This design was run with a modified .lib file in place of the original IHP SG13G2 PDK's. Gate delays, capacitances and power were changed (see the excerpt below), so these are not the results of the original IHP SG13G2. The PDK's .lef, .gds and wire RC files are unchanged.

## src/rtl/mux9_rr_sel_arbiter.sv

```systemverilog
// mux9_rr_sel_arbiter
//   Select generator sitting in front of the 9:1 16-bit data mux. Nine packet
//   sources are arbitrated round-robin; the winner's index drives the mux select
//   and is held for the whole packet. Beats leave through a valid/ready handshake.
//   A beat-count watchdog forces the grant free when a source never signals a
//   last beat, and reports it with a one-cycle error pulse.
//
// Ports
//   clk           in   1        rising-edge clock
//   rst_n         in   1        asynchronous active-low reset
//   req_i         in   NUM_SRC  req_i[k]: source k has a beat available
//   req_last_i    in   NUM_SRC  req_last_i[k]: source k's current beat is its last
//   out_ready_i   in   1        downstream accepts the beat this cycle
//   sel_o         out  SEL_W    mux select, index of the granted / last-granted source
//   grant_o       out  NUM_SRC  one-hot grant, all-zero while idle
//   out_valid_o   out  1        beat valid on the mux output
//   out_last_o    out  1        valid beat is the last of its packet
//   timeout_err_o out  1        one-cycle pulse when the watchdog releases a grant

module mux9_rr_sel_arbiter #(
  parameter int NUM_SRC   = 9,
  parameter int SEL_W     = 4,
  parameter int MAX_BEATS = 16,
  parameter int CNT_W     = $clog2(MAX_BEATS + 1)
) (
  input  logic               clk,
  input  logic               rst_n,
  input  logic [NUM_SRC-1:0] req_i,
  input  logic [NUM_SRC-1:0] req_last_i,
  input  logic               out_ready_i,
  output logic [SEL_W-1:0]   sel_o,
  output logic [NUM_SRC-1:0] grant_o,
  output logic               out_valid_o,
  output logic               out_last_o,
  output logic               timeout_err_o
);

  typedef enum logic {
    IDLE = 1'b0,
    BUSY = 1'b1
  } state_e;

  state_e             state_q;
  logic [SEL_W-1:0]   sel_q;
  logic [NUM_SRC-1:0] grant_q;
  logic [SEL_W-1:0]   ptr_q;
  logic [CNT_W-1:0]   beat_cnt_q;
  logic               timeout_q;

  logic [SEL_W-1:0]   win_idx_d;
  logic               win_found;
  logic [SEL_W:0]     cand;
  logic [SEL_W-1:0]   ptr_d;
  logic [CNT_W-1:0]   beat_cnt_d;
  logic               xfer;
  logic               cur_last;

  // Round-robin pick: walk the sources starting at the pointer, wrapping past
  // the top, and keep the first one that is requesting. The candidate index is
  // one bit wider so that ptr+i can be compared against NUM_SRC before wrapping.
  always_comb begin
    win_idx_d = '0;
    win_found = 1'b0;
    cand      = '0;
    for (int i = 0; i < NUM_SRC; i++) begin
      cand = {1'b0, ptr_q} + (SEL_W+1)'(i);
      if (cand >= (SEL_W+1)'(NUM_SRC)) begin
        cand = cand - (SEL_W+1)'(NUM_SRC);
      end
      if (!win_found && req_i[cand[SEL_W-1:0]]) begin
        win_found = 1'b1;
        win_idx_d = cand[SEL_W-1:0];
      end
    end
  end

  // Handshake view of the current packet. A beat only counts when the granted
  // source is presenting data and the consumer takes it; the pointer for the
  // next arbitration always starts just after whoever finished last.
  always_comb begin
    cur_last   = req_last_i[sel_q];
    xfer       = (state_q == BUSY) && req_i[sel_q] && out_ready_i;
    beat_cnt_d = beat_cnt_q + CNT_W'(1);
    ptr_d      = (sel_q == SEL_W'(NUM_SRC - 1)) ? '0 : sel_q + SEL_W'(1);
  end

  // Packet FSM. IDLE registers a winner and moves to BUSY; BUSY holds the grant
  // until a transfer carries the last beat or the watchdog count is reached,
  // then always drops back to IDLE, which gives the guaranteed bubble between
  // packets. A last beat on the watchdog beat wins, so no error is flagged.
  always_ff @(posedge clk or negedge rst_n) begin
    if (!rst_n) begin
      state_q    <= IDLE;
      sel_q      <= '0;
      grant_q    <= '0;
      ptr_q      <= '0;
      beat_cnt_q <= '0;
      timeout_q  <= 1'b0;
    end else begin
      timeout_q <= 1'b0;
      case (state_q)
        IDLE: begin
          if (win_found) begin
            sel_q      <= win_idx_d;
            grant_q    <= NUM_SRC'(1) << win_idx_d;
            beat_cnt_q <= '0;
            state_q    <= BUSY;
          end
        end
        BUSY: begin
          if (xfer) begin
            if (cur_last || (beat_cnt_d == CNT_W'(MAX_BEATS))) begin
              state_q    <= IDLE;
              grant_q    <= '0;
              beat_cnt_q <= '0;
              ptr_q      <= ptr_d;
              timeout_q  <= !cur_last;
            end else begin
              beat_cnt_q <= beat_cnt_d;
            end
          end
        end
        default: begin
          state_q <= IDLE;
          grant_q <= '0;
        end
      endcase
    end
  end

  // Valid and last follow the granted source's live request lines so a source
  // that pauses mid-packet simply shows no valid beat while keeping its grant.
  always_comb begin
    sel_o         = sel_q;
    grant_o       = grant_q;
    out_valid_o   = (state_q == BUSY) && req_i[sel_q];
    out_last_o    = out_valid_o && cur_last;
    timeout_err_o = timeout_q;
  end

endmodule

```

## config.mk

```make
export PLATFORM = ihp-sg13g2
export DESIGN_NAME = mux9_rr_sel_arbiter
export DESIGN_NICKNAME = d
export VERILOG_FILES = /design/src/rtl/mux9_rr_sel_arbiter.sv
export SDC_FILE = /design/constraint.sdc
export NUM_CORES = 1
export LEC_CHECK = 0
export ABC_AREA = 1
export BUFFER_PORTS_ARGS = -buffer_cell sg13g2_buf_2
export CAP_MARGIN = 15
export CORE_UTILIZATION = 62
export CTS_BUF_LIST = sg13g2_buf_8 sg13g2_buf_16
export CTS_CLUSTER_DIAMETER = 120
export DETAILED_ROUTE_END_ITERATION = 8
export GPL_ROUTABILITY_DRIVEN = 0
export GPL_TIMING_DRIVEN = 0
export LIB_FILES = /design/modified/sg13g2_stdcell_typ_1p20V_25C.lib
export PLACE_DENSITY = 0.92
export REMOVE_ABC_BUFFERS = 1
export SYNTH_ARGS = -nofsm -noshare
export SYNTH_HDL_FRONTEND = slang
export SYNTH_SLANG_ARGS = --single-unit
export TNS_END_PERCENT = 10
```

## constraint.sdc

```tcl
create_clock -name clk -period 3.44 [get_ports clk]
set_input_delay 0.344 -clock clk [delete_from_list [all_inputs] [get_ports clk]]
set_output_delay 0.344 -clock clk [all_outputs]
set_load 0.05 [all_outputs]
```

## ihp-sg13g2_excerpts/config.mk

```make
# Some lines of ihp-sg13g2/config.mk
# The design's config.mk overrides what is set with ?=.
export DONT_USE_CELLS += \
sg13g2_lgcp_1 \
sg13g2_sighold \
sg13g2_slgcp_1 \
sg13g2_dfrbp_2
export IO_PLACER_V ?= Metal2
export IO_PLACER_H ?= Metal3
export CORE_MARGIN ?= 17.5
export PLACE_DENSITY ?= 0.65
export MIN_ROUTING_LAYER    ?= Metal2
export MAX_ROUTING_LAYER    ?= Metal5
```

## ihp-sg13g2_excerpts/tech.lef

```lef
# Some lines of ihp-sg13g2/lef/sg13g2_tech.lef
LAYER Metal1
  TYPE ROUTING ;
  DIRECTION HORIZONTAL ;
  PITCH 0.42 ;
  WIDTH 0.16 ;
END Metal1
LAYER Metal2
  TYPE ROUTING ;
  DIRECTION VERTICAL ;
  PITCH 0.48 ;
  WIDTH 0.20 ;
END Metal2
LAYER Metal3
  TYPE ROUTING ;
  DIRECTION HORIZONTAL ;
  PITCH 0.42 ;
  WIDTH 0.20 ;
END Metal3
LAYER Metal4
  TYPE ROUTING ;
  DIRECTION VERTICAL ;
  PITCH 0.48 ;
  WIDTH 0.20 ;
END Metal4
LAYER Metal5
  TYPE ROUTING ;
  DIRECTION HORIZONTAL ;
  PITCH 0.42 ;
  WIDTH 0.20 ;
END Metal5
# Some lines of ihp-sg13g2/lef/sg13g2_stdcell.lef
SITE CoreSite
  CLASS CORE ;
  SIZE 0.48 BY 3.78 ;
END CoreSite
```

## ihp-sg13g2_excerpts/setRC.tcl

```tcl
# Some lines of ihp-sg13g2/setRC.tcl
# kohm/um and pF/um, for estimates until the routed wires are extracted.
set_layer_rc -layer Metal2 -resistance 2.53519E-03 -capacitance 1.69121E-04
set_layer_rc -layer Metal3 -resistance 1.54329E-03 -capacitance 1.82832E-04
set_layer_rc -layer Metal4 -resistance 6.31424E-04 -capacitance 1.66454E-04
set_layer_rc -layer Metal5 -resistance 6.84051E-04 -capacitance 8.57431E-05
set_wire_rc -signal -resistance 2.07259E-03 -capacitance 1.73072E-04
set_wire_rc -clock -resistance 2.48603E-03 -capacitance 1.44812E-04
```

## ihp-sg13g2_excerpts/modified/cells.lib

```liberty
/* Modified .lib (not the original IHP SG13G2 values) */
/* Excerpt of the modified library that the flow read. Cells: for some kinds of gate, the type with
   the most instances after synthesis of run 1. Some cells of the worst setup path after synthesis
   of run 1 are included. Some of that path's arcs have their delay table, with only the index
   points near the path's slews and loads. Where several tables fit an arc's edges, the slowest sets
   its delay; tables that set no delay on this path are left out. The other tables are samples, cut
   to their first index points. Everything else is left out. */
/* /design/modified/sg13g2_stdcell_typ_1p20V_25C.lib (modified) */
library (sg13g2_stdcell_typ_1p20V_25C) {
  delay_model : table_lookup;
  capacitive_load_unit (1,pf);
  leakage_power_unit : "1pW";
  time_unit : "1ns";
  voltage_unit : "1V";
  input_threshold_pct_fall : 50;
  input_threshold_pct_rise : 50;
  nom_voltage : 1.2;
  output_threshold_pct_fall : 50;
  output_threshold_pct_rise : 50;
  slew_lower_threshold_pct_fall : 20;
  slew_lower_threshold_pct_rise : 20;
  slew_upper_threshold_pct_fall : 80;
  slew_upper_threshold_pct_rise : 80;
  power_lut_template (POWER_7x7ds1) {
    variable_1 : input_transition_time;
    variable_2 : total_output_net_capacitance;
  }
  lu_table_template (TIMING_DELAY_7x7ds1) {
    variable_1 : input_net_transition;
    variable_2 : total_output_net_capacitance;
  }
  power_lut_template (passive_POWER_7x1ds1) {
    variable_1 : input_transition_time;
  }
  cell (sg13g2_a21oi_1) {
    area : 9.072;
    cell_leakage_power : 99.595;
    pin (Y) {
      direction : "output";
      function : "!((A1*A2)+B1)";
      timing () {
        related_pin : "A1";
        timing_sense : negative_unate;
        timing_type : combinational;
        cell_rise (TIMING_DELAY_7x7ds1) {
          index_1 ("0.0186, 0.0966");
          index_2 ("0.001, 0.0234, 0.039");
          values ( \
            "0.0708344, 0.269842, 0.405791", \
            "0.109698, 0.318855, 0.455445" \
          );
        }
      }
    }
    pin (A1) {
      direction : "input";
      capacitance : 0.00265225;
      rise_capacitance : 0.00262761;
      fall_capacitance : 0.00267689;
    }
    pin (A2) {
      direction : "input";
      capacitance : 0.00268355;
      rise_capacitance : 0.00272432;
      fall_capacitance : 0.00264278;
    }
    pin (B1) {
      direction : "input";
      capacitance : 0.0025329;
      rise_capacitance : 0.00259494;
      fall_capacitance : 0.00247086;
    }
  }
  cell (sg13g2_and2_1) {
    area : 9.072;
    cell_leakage_power : 127.977;
    pin (X) {
      direction : "output";
      function : "(A*B)";
      timing () {
        related_pin : "A";
        timing_sense : positive_unate;
        timing_type : combinational;
        cell_rise (TIMING_DELAY_7x7ds1) {
          index_1 ("0.0186, 0.0966, 0.174");
          index_2 ("0.001, 0.0234");
          values ( \
            "0.0749162, 0.152643", \
            "0.111291, 0.190117", \
            "0.13516, 0.21492" \
          );
        }
      }
    }
    pin (A) {
      direction : "input";
      capacitance : 0.00233916;
      rise_capacitance : 0.00234082;
      fall_capacitance : 0.00233748;
    }
    pin (B) {
      direction : "input";
      capacitance : 0.00233323;
      rise_capacitance : 0.00238234;
      fall_capacitance : 0.00228412;
    }
  }
  cell (sg13g2_buf_1) {
    area : 7.2576;
    cell_leakage_power : 90.4599;
    pin (X) {
      direction : "output";
      function : "A";
    }
    pin (A) {
      direction : "input";
      capacitance : 0.00196915;
      rise_capacitance : 0.00199468;
      fall_capacitance : 0.00194362;
    }
  }
  cell (sg13g2_buf_16) {
    area : 45.36;
    pin (X) {
      direction : "output";
      function : "A";
      timing () {
        related_pin : "A";
        timing_sense : positive_unate;
        timing_type : combinational;
        cell_rise (TIMING_DELAY_7x7ds1) {
          index_1 ("0.0186, 0.0966");
          index_2 ("0.001, 0.3744");
          values ( \
            "0.0923498, 0.214404", \
            "0.154456, 0.27848" \
          );
        }
      }
    }
    pin (A) {
      direction : "input";
      capacitance : 0.0148334;
      rise_capacitance : 0.0150821;
      fall_capacitance : 0.0145847;
    }
  }
  cell (sg13g2_dfrbpq_1) {
    area : 48.9888;
    cell_leakage_power : 347.151;
    pin (Q) {
      direction : "output";
      function : "IQ";
      timing () {
        related_pin : "CLK";
        timing_sense : non_unate;
        timing_type : rising_edge;
        cell_rise (TIMING_DELAY_7x7ds1) {
          index_1 ("0.0186, 0.0966, 0.174");
          index_2 ("0.001, 0.0234, 0.039");
          values ( \
            "0.165691, 0.234849, 0.280764", \
            "0.205516, 0.275284, 0.321322", \
            "0.232725, 0.302365, 0.348391" \
          );
        }
      }
    }
    pin (CLK) {
      direction : "input";
      capacitance : 0.0026312;
      rise_capacitance : 0.00282088;
      fall_capacitance : 0.00240989;
      internal_power () {
        rise_power (passive_POWER_7x1ds1) {
          index_1 ("0.0186, 0.0966");
          values ( \
            "0.0134771, 0.0130058" \
          );
        }
      }
    }
    pin (D) {
      direction : "input";
      capacitance : 0.00134864;
      rise_capacitance : 0.00133905;
      fall_capacitance : 0.00135823;
    }
    pin (RESET_B) {
      direction : "input";
      capacitance : 0.00483233;
      rise_capacitance : 0.00484176;
      fall_capacitance : 0.00482446;
    }
    ff (IQ,IQN) {
      clear : "RESET_B'";
      clocked_on : "CLK";
      next_state : "D";
    }
  }
  cell (sg13g2_inv_1) {
    area : 5.4432;
    cell_leakage_power : 44.1022;
    pin (Y) {
      direction : "output";
      function : "!(A)";
      timing () {
        related_pin : "A";
        timing_sense : negative_unate;
        timing_type : combinational;
        cell_rise (TIMING_DELAY_7x7ds1) {
          index_1 ("0.0186, 0.0966");
          index_2 ("0.001, 0.0234, 0.039");
          values ( \
            "0.0220042, 0.0908397, 0.137107", \
            "0.0426217, 0.136296, 0.184406" \
          );
        }
      }
      internal_power () {
        related_pin : "A";
        rise_power (POWER_7x7ds1) {
          index_1 ("0.0186, 0.0966, 0.174");
          index_2 ("0.001, 0.0234, 0.039");
          values ( \
            "0.00242939, 0.00312405, 0.0031145", \
            "0.00242867, 0.00273736, 0.00286002", \
            "0.00272224, 0.00264824, 0.00272234" \
          );
        }
      }
    }
    pin (A) {
      direction : "input";
      capacitance : 0.00249468;
      rise_capacitance : 0.0025397;
      fall_capacitance : 0.00244967;
    }
  }
  cell (sg13g2_nand2_1) {
    area : 7.2576;
    cell_leakage_power : 65.8089;
    pin (Y) {
      direction : "output";
      function : "!(A*B)";
    }
    pin (A) {
      direction : "input";
      capacitance : 0.00277049;
      rise_capacitance : 0.00281053;
      fall_capacitance : 0.00273045;
    }
    pin (B) {
      direction : "input";
      capacitance : 0.002859;
      rise_capacitance : 0.00297219;
      fall_capacitance : 0.00274579;
    }
  }
  cell (sg13g2_nand3_1) {
    area : 9.072;
    pin (Y) {
      direction : "output";
      function : "!(A*B*C)";
      timing () {
        related_pin : "C";
        timing_sense : negative_unate;
        timing_type : combinational;
        cell_fall (TIMING_DELAY_7x7ds1) {
          index_1 ("0.0966, 0.174");
          index_2 ("0.001, 0.0234");
          values ( \
            "0.127655, 0.344595", \
            "0.153829, 0.385282" \
          );
        }
      }
    }
    pin (A) {
      direction : "input";
      capacitance : 0.00276458;
      rise_capacitance : 0.00279911;
      fall_capacitance : 0.00273005;
    }
    pin (B) {
      direction : "input";
      capacitance : 0.00288911;
      rise_capacitance : 0.00299031;
      fall_capacitance : 0.00278791;
    }
    pin (C) {
      direction : "input";
      capacitance : 0.00286;
      rise_capacitance : 0.00297624;
      fall_capacitance : 0.00274377;
    }
  }
  cell (sg13g2_nor2_1) {
    area : 7.2576;
    cell_leakage_power : 48.0956;
    pin (Y) {
      direction : "output";
      function : "!(A+B)";
      internal_power () {
        related_pin : "B";
        rise_power (POWER_7x7ds1) {
          index_1 ("0.0186, 0.0966");
          index_2 ("0.001, 0.0234");
          values ( \
            "0.00225438, 0.00267604", \
            "0.00217019, 0.00242041" \
          );
        }
      }
    }
    pin (A) {
      direction : "input";
      capacitance : 0.0031319;
      rise_capacitance : 0.00310255;
      fall_capacitance : 0.00316126;
    }
    pin (B) {
      direction : "input";
      capacitance : 0.00300663;
      rise_capacitance : 0.00308255;
      fall_capacitance : 0.0029307;
    }
  }
  cell (sg13g2_nor2_2) {
    area : 10.8864;
    pin (Y) {
      direction : "output";
      function : "!(A+B)";
      timing () {
        related_pin : "B";
        timing_sense : negative_unate;
        timing_type : combinational;
        cell_fall (TIMING_DELAY_7x7ds1) {
          index_1 ("0.0966, 0.174, 0.3294");
          index_2 ("0.001, 0.0234, 0.039");
          values ( \
            "0.044042, 0.0992368, 0.124762", \
            "0.0553833, 0.128665, 0.161315", \
            "0.0690589, 0.171404, 0.214941" \
          );
        }
      }
    }
    pin (A) {
      direction : "input";
      capacitance : 0.00597742;
      rise_capacitance : 0.00593033;
      fall_capacitance : 0.00602451;
    }
    pin (B) {
      direction : "input";
      capacitance : 0.00577245;
      rise_capacitance : 0.00592365;
      fall_capacitance : 0.00562124;
    }
  }
  cell (sg13g2_o21ai_1) {
    area : 9.072;
    cell_leakage_power : 89.9144;
    pin (Y) {
      direction : "output";
      function : "!((A1+A2)*B1)";
      timing () {
        related_pin : "B1";
        timing_sense : negative_unate;
        timing_type : combinational;
        when : "(!A1 * A2)";
        cell_fall (TIMING_DELAY_7x7ds1) {
          index_1 ("0.0186, 0.0966");
          index_2 ("0.001, 0.0234");
          values ( \
            "0.0494627, 0.203182", \
            "0.0831363, 0.267146" \
          );
        }
      }
    }
    pin (A1) {
      direction : "input";
      capacitance : 0.00337155;
      rise_capacitance : 0.00346418;
      fall_capacitance : 0.00327892;
    }
    pin (A2) {
      direction : "input";
      capacitance : 0.0033406;
      rise_capacitance : 0.00352754;
      fall_capacitance : 0.00315366;
    }
    pin (B1) {
      direction : "input";
      capacitance : 0.00320963;
      rise_capacitance : 0.00329962;
      fall_capacitance : 0.00311964;
    }
  }
  cell (sg13g2_or3_1) {
    area : 12.7008;
    cell_leakage_power : 136.554;
    pin (X) {
      direction : "output";
      function : "(A+B+C)";
      timing () {
        related_pin : "A";
        timing_sense : positive_unate;
        timing_type : combinational;
        cell_rise (TIMING_DELAY_7x7ds1) {
          index_1 ("0.0186, 0.0966, 0.174");
          index_2 ("0.001, 0.0234");
          values ( \
            "0.125885, 0.257784", \
            "0.205612, 0.33828", \
            "0.259816, 0.394614" \
          );
        }
      }
    }
    pin (A) {
      direction : "input";
      capacitance : 0.00254235;
      rise_capacitance : 0.00255271;
      fall_capacitance : 0.00253199;
    }
    pin (B) {
      direction : "input";
      capacitance : 0.00247708;
      rise_capacitance : 0.00251309;
      fall_capacitance : 0.00244106;
    }
    pin (C) {
      direction : "input";
      capacitance : 0.00235502;
      rise_capacitance : 0.0024494;
      fall_capacitance : 0.00226064;
    }
  }
  cell (sg13g2_xnor2_1) {
    area : 14.5152;
    cell_leakage_power : 237.616;
    pin (Y) {
      direction : "output";
      function : "!(A^B)";
      timing () {
        related_pin : "B";
        timing_sense : non_unate;
        timing_type : combinational;
        cell_rise (TIMING_DELAY_7x7ds1) {
          index_1 ("0.0186, 0.0966, 0.174");
          index_2 ("0.001, 0.0234");
          values ( \
            "0.049497, 0.189221", \
            "0.0792111, 0.227034", \
            "0.0978465, 0.263022" \
          );
        }
      }
    }
    pin (A) {
      direction : "input";
      capacitance : 0.00556557;
      rise_capacitance : 0.00559843;
      fall_capacitance : 0.00553271;
    }
    pin (B) {
      direction : "input";
      capacitance : 0.00503743;
      rise_capacitance : 0.00505851;
      fall_capacitance : 0.00501634;
    }
  }
}
```

Results with the modified .lib:
# Word level (Yosys, flattened, before mapping)
# Index checks and enable logic that the tools add are counted.
# W data, S select, Z words.
# totals
reg_bits	24
inputBits	21
out_inout_bits	16
wordCells	141
# op_classes
add_sub_neg	19
n_lt_le_gt_ge	19
eq_ne	5
n_shift	1
n_mux	65
n_bitwise	1
reduce_logical	25
# op_table
cell	n
$mux W4	19
$lt A4 B5 Y1 const B	10
$bmux W1 S4	11
$ge A5 B4 Y1 const B	8
$sub A4 B4 Y4 const B	9
$mux W9	3
$mux W1	26
$add A4 B3 Y5 const B	4
$pmux W9 S2	1
$mux W5	3
$logic_and A1 B1 Y1	11
$add A4 B2 Y5 const B	2
$pmux W5 S2	1
$logic_not A1 Y1	9
$shl A1 B4 Y9 const A	1
$reduce_and A3 Y1	2
$add A4 B1 Y5 const B	1
$add A4 B4 Y5 const B	1
$add A5 B1 Y5 const B	1
$eq A5 B5 Y1 const B	1
$add A4 B1 Y4 const B	1
$eq A4 B4 Y1 const B	1
$ge A4 B4 Y1 const B	1
$ne A2 B1 Y1 const B	2
other kinds (5)	6

# Logic depth before layout (Yosys ltp)
# Gate-level depths: netlist of run 1.
# logic_depth
ltp_word	32
depth_mapped	26
mapped_depth_nobuf	25

# Worst setup path before layout of run 1
# No wires, ideal clock.
# synth_timing
path_type	flip-flop to flip-flop
start	register ptr_q[0]
end	register beat_cnt_q[1]
setup_ps	124
t_arrival_ps	2673
required_ps	3316
path_slack_ps	643
stages_incl_launch_ff	25
n_path_buf	3
synth_period_minus_slack_ps	2797
cell_sequence	dfrbpq_1 > buf_16 > xnor2_1 > nor2_2 > nor3_1 > nor2_1 > nor2_2 > inv_2 > nor2_2 > nor2_1 > inv_1 > nor2_1 > nor2b_2 > nand3_1 > buf_4 > nor3_2 > nand3_1 > nor3_2 > nor2_2 > nor2_2 > nor2_2 > buf_8 > nor2_1 > o21ai_1 > inv_1
# synth_between
elab_chain_cells	31
word_cells_on_any_way	80
classes_between	17 x add/sub; 9 x order compare; 1 x eq/ne; 36 x mux; 17 x reduce/logical
# synth_lines
element	line_no	text
start: declaration	46	logic [SEL_W-1:0] ptr_q;
start signal: assignment	116	ptr_q <= ptr_d;
branches (longest 28 deep; another with $add A4 B1 Y5)	--	
$mux W1 *	70	if (!win_found && req_i[cand[SEL_W-1:0]]) begin
$ne A2 B2 Y1 (no line) *	--	
$reduce_and A2 Y1 (no line) *	--	
end signal: assignment	119	beat_cnt_q <= beat_cnt_d;
end: declaration	47	logic [CNT_W-1:0] beat_cnt_q;
# Mark *: on every way between the ends. The select of a mux whose other input is x is not followed.
# A chain may end at the register's enable or synchronous reset.

# Worst setup path after layout of run 1
# layout_timing
start	register ptr_q[1]
end	register sel_q[3], in the netlist sel_o[3]
# layout_between
elab_chain_cells	30
word_cells_on_any_way	88
classes_between	17 x add/sub; 9 x order compare; 45 x mux; 17 x reduce/logical
# layout_lines
element	line_no	text
branches (longest 30 deep; another with $add A4 B1 Y5)	--	
end signal: assignment	104	sel_q <= win_idx_d;
end: declaration	44	logic [SEL_W-1:0] sel_q;
# Parallel ways; which one is timed is not known. The select of a mux whose other input is x is not followed.

# Cells and area after synthesis of run 1, for the excerpt's cell types
# synth_cells_by_type
cell_type	n	total_area_um2
nor2_1	134	972.5
inv_1	96	522.5
nand2_1	53	384.7
a21oi_1	43	390.1
dfrbpq_1	24	1175.7
nor2_2	23	250.4
nand3_1	12	108.9
buf_1	12	87.1
o21ai_1	10	90.7
xnor2_1	5	72.6
and2_1	4	36.3
buf_16	2	90.7
or3_1	1	12.7
types not in the excerpt (17)	143	1460.5
total	562	5655.4

# Worst setup path after synthesis of run 1, arc by arc
# No wires, ideal clock.
# synth_path_start
path_type	flip-flop to flip-flop
launch_clock_arrival_ns	0.0000
# synth_arcs
cell_type	arc	edge_in_out	input_transition_ns	output_load_pF	cell_delay_ns
dfrbpq_1	CLK -> Q	rise -> rise	0.0000	0.0176	0.2074
buf_16	A -> X	rise -> rise	0.0858	0.0370	0.1578
xnor2_1	B -> Y	rise -> rise	0.0433	0.0178	0.1657
nor2_2	B -> Y	rise -> fall	0.1849	0.0200	0.1200
nor3_1	C -> Y	fall -> rise	0.0825	0.0031	0.1076
nor2_1	B -> Y	rise -> fall	0.1001	0.0056	0.0681
nor2_2	B -> Y	fall -> rise	0.0583	0.0050	0.0627
inv_2	A -> Y	rise -> fall	0.0525	0.0056	0.0336
nor2_2	B -> Y	fall -> rise	0.0222	0.0031	0.0438
nor2_1	B -> Y	rise -> fall	0.0403	0.0024	0.0361
inv_1	A -> Y	fall -> rise	0.0357	0.0031	0.0334
nor2_1	B -> Y	rise -> fall	0.0261	0.0057	0.0402
nor2b_2	A -> Y	fall -> rise	0.0433	0.0178	0.1013
nand3_1	C -> Y	rise -> fall	0.1066	0.0031	0.1514
buf_4	A -> X	fall -> fall	0.0959	0.0200	0.1863
nor3_2	C -> Y	fall -> rise	0.0538	0.0137	0.1313
nand3_1	A -> Y	rise -> fall	0.1425	0.0114	0.2351
nor3_2	C -> Y	fall -> rise	0.2039	0.0059	0.1289
nor2_2	B -> Y	rise -> fall	0.1147	0.0217	0.1016
nor2_2	B -> Y	fall -> rise	0.0684	0.0235	0.1382
nor2_2	B -> Y	rise -> fall	0.1344	0.0130	0.0839
buf_8	A -> X	fall -> fall	0.0566	0.0324	0.1523
nor2_1	A -> Y	fall -> rise	0.0476	0.0033	0.0735
o21ai_1	B1 -> Y	rise -> fall	0.0601	0.0024	0.0784
inv_1	A -> Y	fall -> rise	0.0601	0.0013	0.0342
# synth_path_end
t_arrival_ns	2.6729
required_ns	3.3159
path_slack_ns	0.6430

Results with the modified .lib:
==> results of run 1 <==
==> final cells by class <==
class	instances	area share (%)
inverters	105	9.45
multi-input cells	412	58.1
clock buffers	5	1.87
repair buffers	77	11.8
flip-flops and latches	24	18.8
==> per-stage QoR <==
step,TNS [ps],instance area (um2),util [%],hold slack [ps]
after CTS,0,6010,69.7,327
after global placement,0,5680,65.9,285
after floorplan,0,5350,-,271
after global routing,-1460,6300,73.0,350
final,0,6300,73.0,333
after detailed placement,-9320,5800,67.2,301
==> registers in the layout, summed over array words and instances, names as in the netlist <==
name           flops
beat_cnt_q         5
grant_o            9
ptr_q              4
sel_o              4
state_q            1
timeout_err_o      1
==> critical path, stage by stage, from the launching register on <==
cell and delay (ps):
dfrbpq_2 220, buf_8 150, xnor2_1 210, nor2_2 170, buf_1 170, nor3_1 110
nor3_1 90, nor3_2 120, nor2_1 80, nor2b_2 140, nand3_1 250, nor3_2 190
nand3_1 320, buf_1 240, nor3_2 140, buf_1 180, and2_1 130, nor2_1 80
nor2_1 130, a21oi_1 110, inv_1 50
==> layer usage <==
metal / share of wire, % / vias to the layer above / global-route usage, %
Metal1: - / 1898 / -
Metal2: 45 / 1788 / 26.1
Metal3: 41 / 329 / 16.0
Metal4: 13 / 13 / 0.822
Metal5: 0.74 / - / 0.312
==> kinds of logic (layout without fill, tap and decap cells) <==
kind of cell | count (synthesis) | after routing | synth area share, %
AO/OA/AOI/OAI | 63 | 63 | 10.9
XOR/XNOR | 5 | 5 | 1.28
flip-flops | 24 | 24 | 20.8
AND/OR/NAND/NOR | 344 | 344 | 51.2
buffers and inverters | 126 | 187 | 15.8
==> worst paths after layout <==
check / endpoint / depth (start not counted) / start / slack (ps)
max: sel_o[3] / 20 / ptr_q[1] / 60
min in group asynchronous: ptr_q[1] / 2 / rst_n / 660
max in group asynchronous: beat_cnt_q[1] / 4 / rst_n / 1950
min: beat_cnt_q[4] / 2 / beat_cnt_q[4] / 330
max reg2reg: sel_o[3] / 20 / ptr_q[1] / 60
min reg2reg: beat_cnt_q[4] / 2 / beat_cnt_q[4] / 330
==> placed cells by master (no fill, tap or decap), types with 2 or more instances in the layout <==
cell	netlist	routed
a21oi_1	43	42
a21oi_2	4	5
a221oi_1	3	3
a22oi_1	3	3
and2_1	4	4
buf_1	12	31
buf_2	1	40
buf_8	3	9
dfrbpq_1	24	21
dfrbpq_2	0	3
inv_1	96	96
inv_2	7	7
inv_4	2	2
nand2_1	53	49
nand2_2	4	8
nand2b_1	8	8
nand3_1	12	12
nor2_1	134	130
nor2_2	23	27
nor2b_1	18	18
nor2b_2	2	2
nor3_1	72	66
nor3_2	6	12
nor4_1	5	5
o21ai_1	10	10
xnor2_1	5	5
==> timing repair <==
item / CTS / global route
pin swaps: 4 / 14
gates resized for setup: 10 / 29
setup endpoints to repair: 19 / 18
setup buffers: 8 / 19
==> out/metrics.cfg, run 1 <==
[timing]
max_freq_mhz = 296
relSlewSlack_pct = 84.5
rsz0062_at_grt = yes
worst_pin_slew_ps = 388
drv_fanout = 0
maxSlewViolCount = 0
fin_worst_skew_ps = 2.01
period_needed_ps = 3380
hold_viol = 0
setup_slack_ps = 63.2
period_share_pct = 98.2
setup_violations = 0

[setup_path]
worst_setup_path_end_kind = flop
cp_data_required_time_ps = 3570
path_class = reg -> reg
critPathArrivalTime_ps = 3500
path_max_fanout = 8
start_kind = flop

[cells_and_area]
antenna_cells = 0
nFillCells = 401
seqCellArea_um2 = 1180
nNetsFinal = 646
multi_input_area_um2 = 3660
layout.cells.non_filler = 623
final_layout_size_suffix_gt1_share_pct = 18.8
area_growth_pct = 11.4

[drt]
wl_metal2_um = 6560
final_antenna_net_count = 0
first_pass_iters = 4
drc = 0
wl_metal3_um = 5960
metal4_wirelength_um = 1860
vias_per_cell = 6.47
drt_wl_total_um = 14500
post_drt_wl_per_cell_um = 23.2
vias = 4028
first_iter_violations = 439

[flow_run]
max-cap-violations = 0

[global_route]
grt-ovfl-total = 0
grt_pass1_wl_um = 20900
grt_max_degree = 9
antenna_found_initial = 0
grt_pass1_vias = 3442
gr-usage-all-layers_pct = 10.5

[clock_network]
cts_num_sinks = 24
cts_inserted_buffers = 5
worst_setup_hold_path_clk_slew_ps = 50
cts_hold_buf = 0
cts_max_level = 2
clockBufferDepth = 2
cts_tree = built
ctsRootBufferMaster = buf_8
clk_latency_ps = 250

[outcome]
status = finished clean

[floorplanning]
taps = 0
dieArea_um2 = 17000
fp.dieW_um = 131
rows = 24
dieHeight_um = 131
ioPinCount = 37
initial_core_util_pct = 65.6
core_area_um2 = 8620

[min_path]
worstHoldPathType = reg -> reg

[synth]
synth.area.top_cells = dfrbpq_1 21%, nor2_1 17%, nor3_1 12%
synth_area_per_cell_um2 = 10.1
synth_ff_type = dfrbpq_1
yosys_warnings = 1
seq_area_frac_synth_pct = 20.8
yosysTopAreaCellShare_pct = 20.8
synth_common_cells = 134 x nor2_1, 96 x inv_1, 72 x nor3_1, 53 x nand2_1, 43 x a21oi_1
yosysMostFrequentCell = nor2_1
yosys.area.top_type = dfrbpq_1
yosysUniqueCellTypes = 30
synth_area_um2 = 5660
syn_inst = 562
synth-seq-cells = 24

[place]
hpwl_um = 10600
place_inst = 593
dp_slack_ps = -717
portBuffers = 36

Power of run 1 is left out: the tool's default activity adds up to more than one toggle a clock period on the data nets, which glitch-free logic cannot reach.
==> run 2: changes to the inputs <==
Settings changed: ABC_AREA 1 to default, CORE_UTILIZATION 62 to 63.
Results with the modified .lib:
==> run 2 against run 1 <==
  * The run now ends with setup timing unresolved
  * Register-to-register slack got worse by 830 ps
  * Worst hold slack got worse by 23 ps
  * Via count rose by 40%
  * First-iteration DRC count rose to 2.6 times the previous value
  * Wire length rose by 72%
  * Clock-buffer cell count did not move
  * Global-route usage rose by 5.9 points
  * Die area rose by 12%
  * Area after synthesis rose by 18%
  * Sequential share of layout area fell by 4.5 points
  * Critical path type unchanged
  * Largest cell class unchanged
  * Highest routed layer unchanged
==> out/metrics.cfg, run 2 <==
[outcome]
status = finished, violations left
violations = setup timing

[min_path]
min_to = beat_cnt_q[4]
worstHoldStart = beat_cnt_q[4]
min_path_cells = 2
worstHoldPathType = reg -> reg

[timing]
maxSlewViolCount = 0
hold_viol = 0
worst_pin_slew_ps = 510
setup_slack_ps = -769
fin_worst_skew_ps = 5.69
rsz0062_at_grt = yes
setup_violations = 19
drv_fanout = 0
max_freq_mhz = 238
period_share_pct = 122
relSlewSlack_pct = 79.7
period_needed_ps = 4210

[setup_path]
reg2reg_slack_ps = -770
critPathTopFamily = compound AO/OA/AOI/OAI gates
cpPeakStageDelay_ps = 430
path_cells = buf_8 -> buf_16 -> buf_16 -> nor2b_1 -> buf_8 -> a221oi_1 -> a221oi_1 -> or3_1 -> nand2_1 -> a21oi_1 -> o21ai_1 -> a221oi_1 -> buf_2 -> nand3b_1 -> o21ai_1
cp_data_required_time_ps = 3490
worst_path_most_repeated_cell = a221oi_1
cp.buffers_inverters = 5
critPathArrivalTime_ps = 4260
worst_setup_path_end_kind = flop
reg2reg_from = ptr_q[0]
cpMaxStageDelayCell = or3_1
path_max_fanout = 8
reg2reg_to = grant_o[5]
start_kind = flop
rr_worst_depth = 15
path_class = reg -> reg

[drt]
metal4_wirelength_um = 6440
drc = 0
vias = 5622
drt_wl_total_um = 24900
post_drt_wl_per_cell_um = 36.7
final_antenna_net_count = 0
first_pass_iters = 5
first_iter_violations = 1150
wl_metal3_um = 8910
vias_per_cell = 8.27
wl_metal2_um = 9140

[place]
portBuffers = 36
hpwl_um = 13700
placed_area_um2 = 6620

[global_route]
gr-usage-all-layers_pct = 16.3
grt_pass1_wl_um = 35000
grt-ovfl-total = 0
grt_pass1_vias = 4845
grt_max_degree = 9
antenna_found_initial = 0

[flow_run]
max-cap-violations = 0

[floorplanning]
ioPinCount = 37
dieHeight_um = 138
rows = 26
initial_core_util_pct = 66.3
core_area_um2 = 10000
taps = 0
dieArea_um2 = 19000
fp.dieW_um = 138

[synth]
syn_inst = 537
yosysUniqueCellTypes = 39
synth_comb_area_leader = simple AND/OR/NAND/NOR gates
yosysTopAreaCellShare_pct = 17.6
yosys_warnings = 1
synth.area.top_cells = dfrbpq_1 18%, o21ai_1 9.1%, a221oi_1 5.7%
synth_xor_area_share_pct = 1.53
synth_area_um2 = 6660
synth_ff_type = dfrbpq_1
synth_common_cells = 67 x o21ai_1, 48 x nand2_1, 37 x nor2_1, 35 x a21oi_1, 26 x a221oi_1
synth_simple_gate_area_share_pct = 33.4
synthMuxAreaShare_pct = 6.10
synth-seq-cells = 24
yosys.area.top_type = dfrbpq_1
seq_area_frac_synth_pct = 17.6
synth_area_per_cell_um2 = 12.4
yosysMostFrequentCell = o21ai_1
synth_compound_gate_area_share_pct = 25.3

[clock_network]
clockBufferDepth = 2
ctsRootBufferMaster = buf_8
cts_tree = built
cts_inserted_buffers = 5
cts_max_level = 2
clk_latency_ps = 250
worst_setup_hold_path_clk_slew_ps = 50
cts_num_sinks = 24

[cells_and_area]
antenna_cells = 0
nNetsFinal = 703
area_growth_pct = 24.1
final_layout_size_suffix_gt1_share_pct = 20.3
final_cell_mix = 108 x buf_1, 67 x o21ai_1, 52 x buf_2, 45 x nand2_1, 36 x nor2_1
design_area_um2 = 8270
final_common_cell = buf_1
largest_reg_flops = 9

==> run 2: layer usage <==
layer / part of all wire [%] / global-route usage [%]
Metal4: 26 / 8.34
Metal5: 1.8 / 0
Metal2: 37 / 39.8
Metal3: 36 / 20.7
==> run 2: layout make-up <==
cell class,instances,area [um2]
timing repair buffer,203,2340
sequential,24,1180
clock buffer,5,118
multi-input combinational,430,4530
inverter,18,107
fill,341,1780
==> run 2: worst max-delay path by stage <==
stage             start    endpoint  slack [ps]  cells past startpoint
2_1_floorplan  ptr_q[2]  grant_o[0]        -560                     10
3_3_place_gp   ptr_q[2]  grant_o[4]       -1680                     10
3_5_place_dp   ptr_q[0]  grant_o[4]       -1820                     16
4_1_cts        ptr_q[0]  grant_o[7]        -220                     16
5_1_grt        ptr_q[0]  grant_o[6]        -820                     15
6_report       ptr_q[0]  grant_o[5]        -770                     15
==> run 2: cell families (layout without fill, tap and decap cells) <==
logic type / after synthesis / in the layout
compound gates: 160 / 160
xor+xnor: 7 / 7
buf+inv: 83 / 226
flops: 24 / 24
mux: 18 / 18
simple gates: 245 / 245
==> run 2: worst reg2reg max path, delay by kind of cell (launching register included) <==
kind	cells	stage delay, ps
AOI/OAI and AO/OA	6	1570
buffers and inverters	5	990
DFF	1	230
and+or+nand+nor	4	1250
==> run 2: timing repair <==
item	CTS	global route
cloned	0	0
resized for setup	110	40
hold buffers	0	0
setup endpoints to repair	19	19
pin swaps	28	40
setup buffers	69	26
==> run 2: metrics by stage <==
stage          setup TNS (ps)  worst slack (ps)  instances  hold WS (ps)  utilization [%]
3_5_place_dp           -31020             -1820        590           287             65.9
6_report                -9950              -769        680           310             82.3
5_1_grt                -11270              -815        680           327             82.3
4_1_cts                 -2270              -217        660           303             78.1
2_1_floorplan           -6640              -561        472           273                -
3_3_place_gp           -25740             -1680        508           286             59.9
Power of run 2 is left out for the same reason.
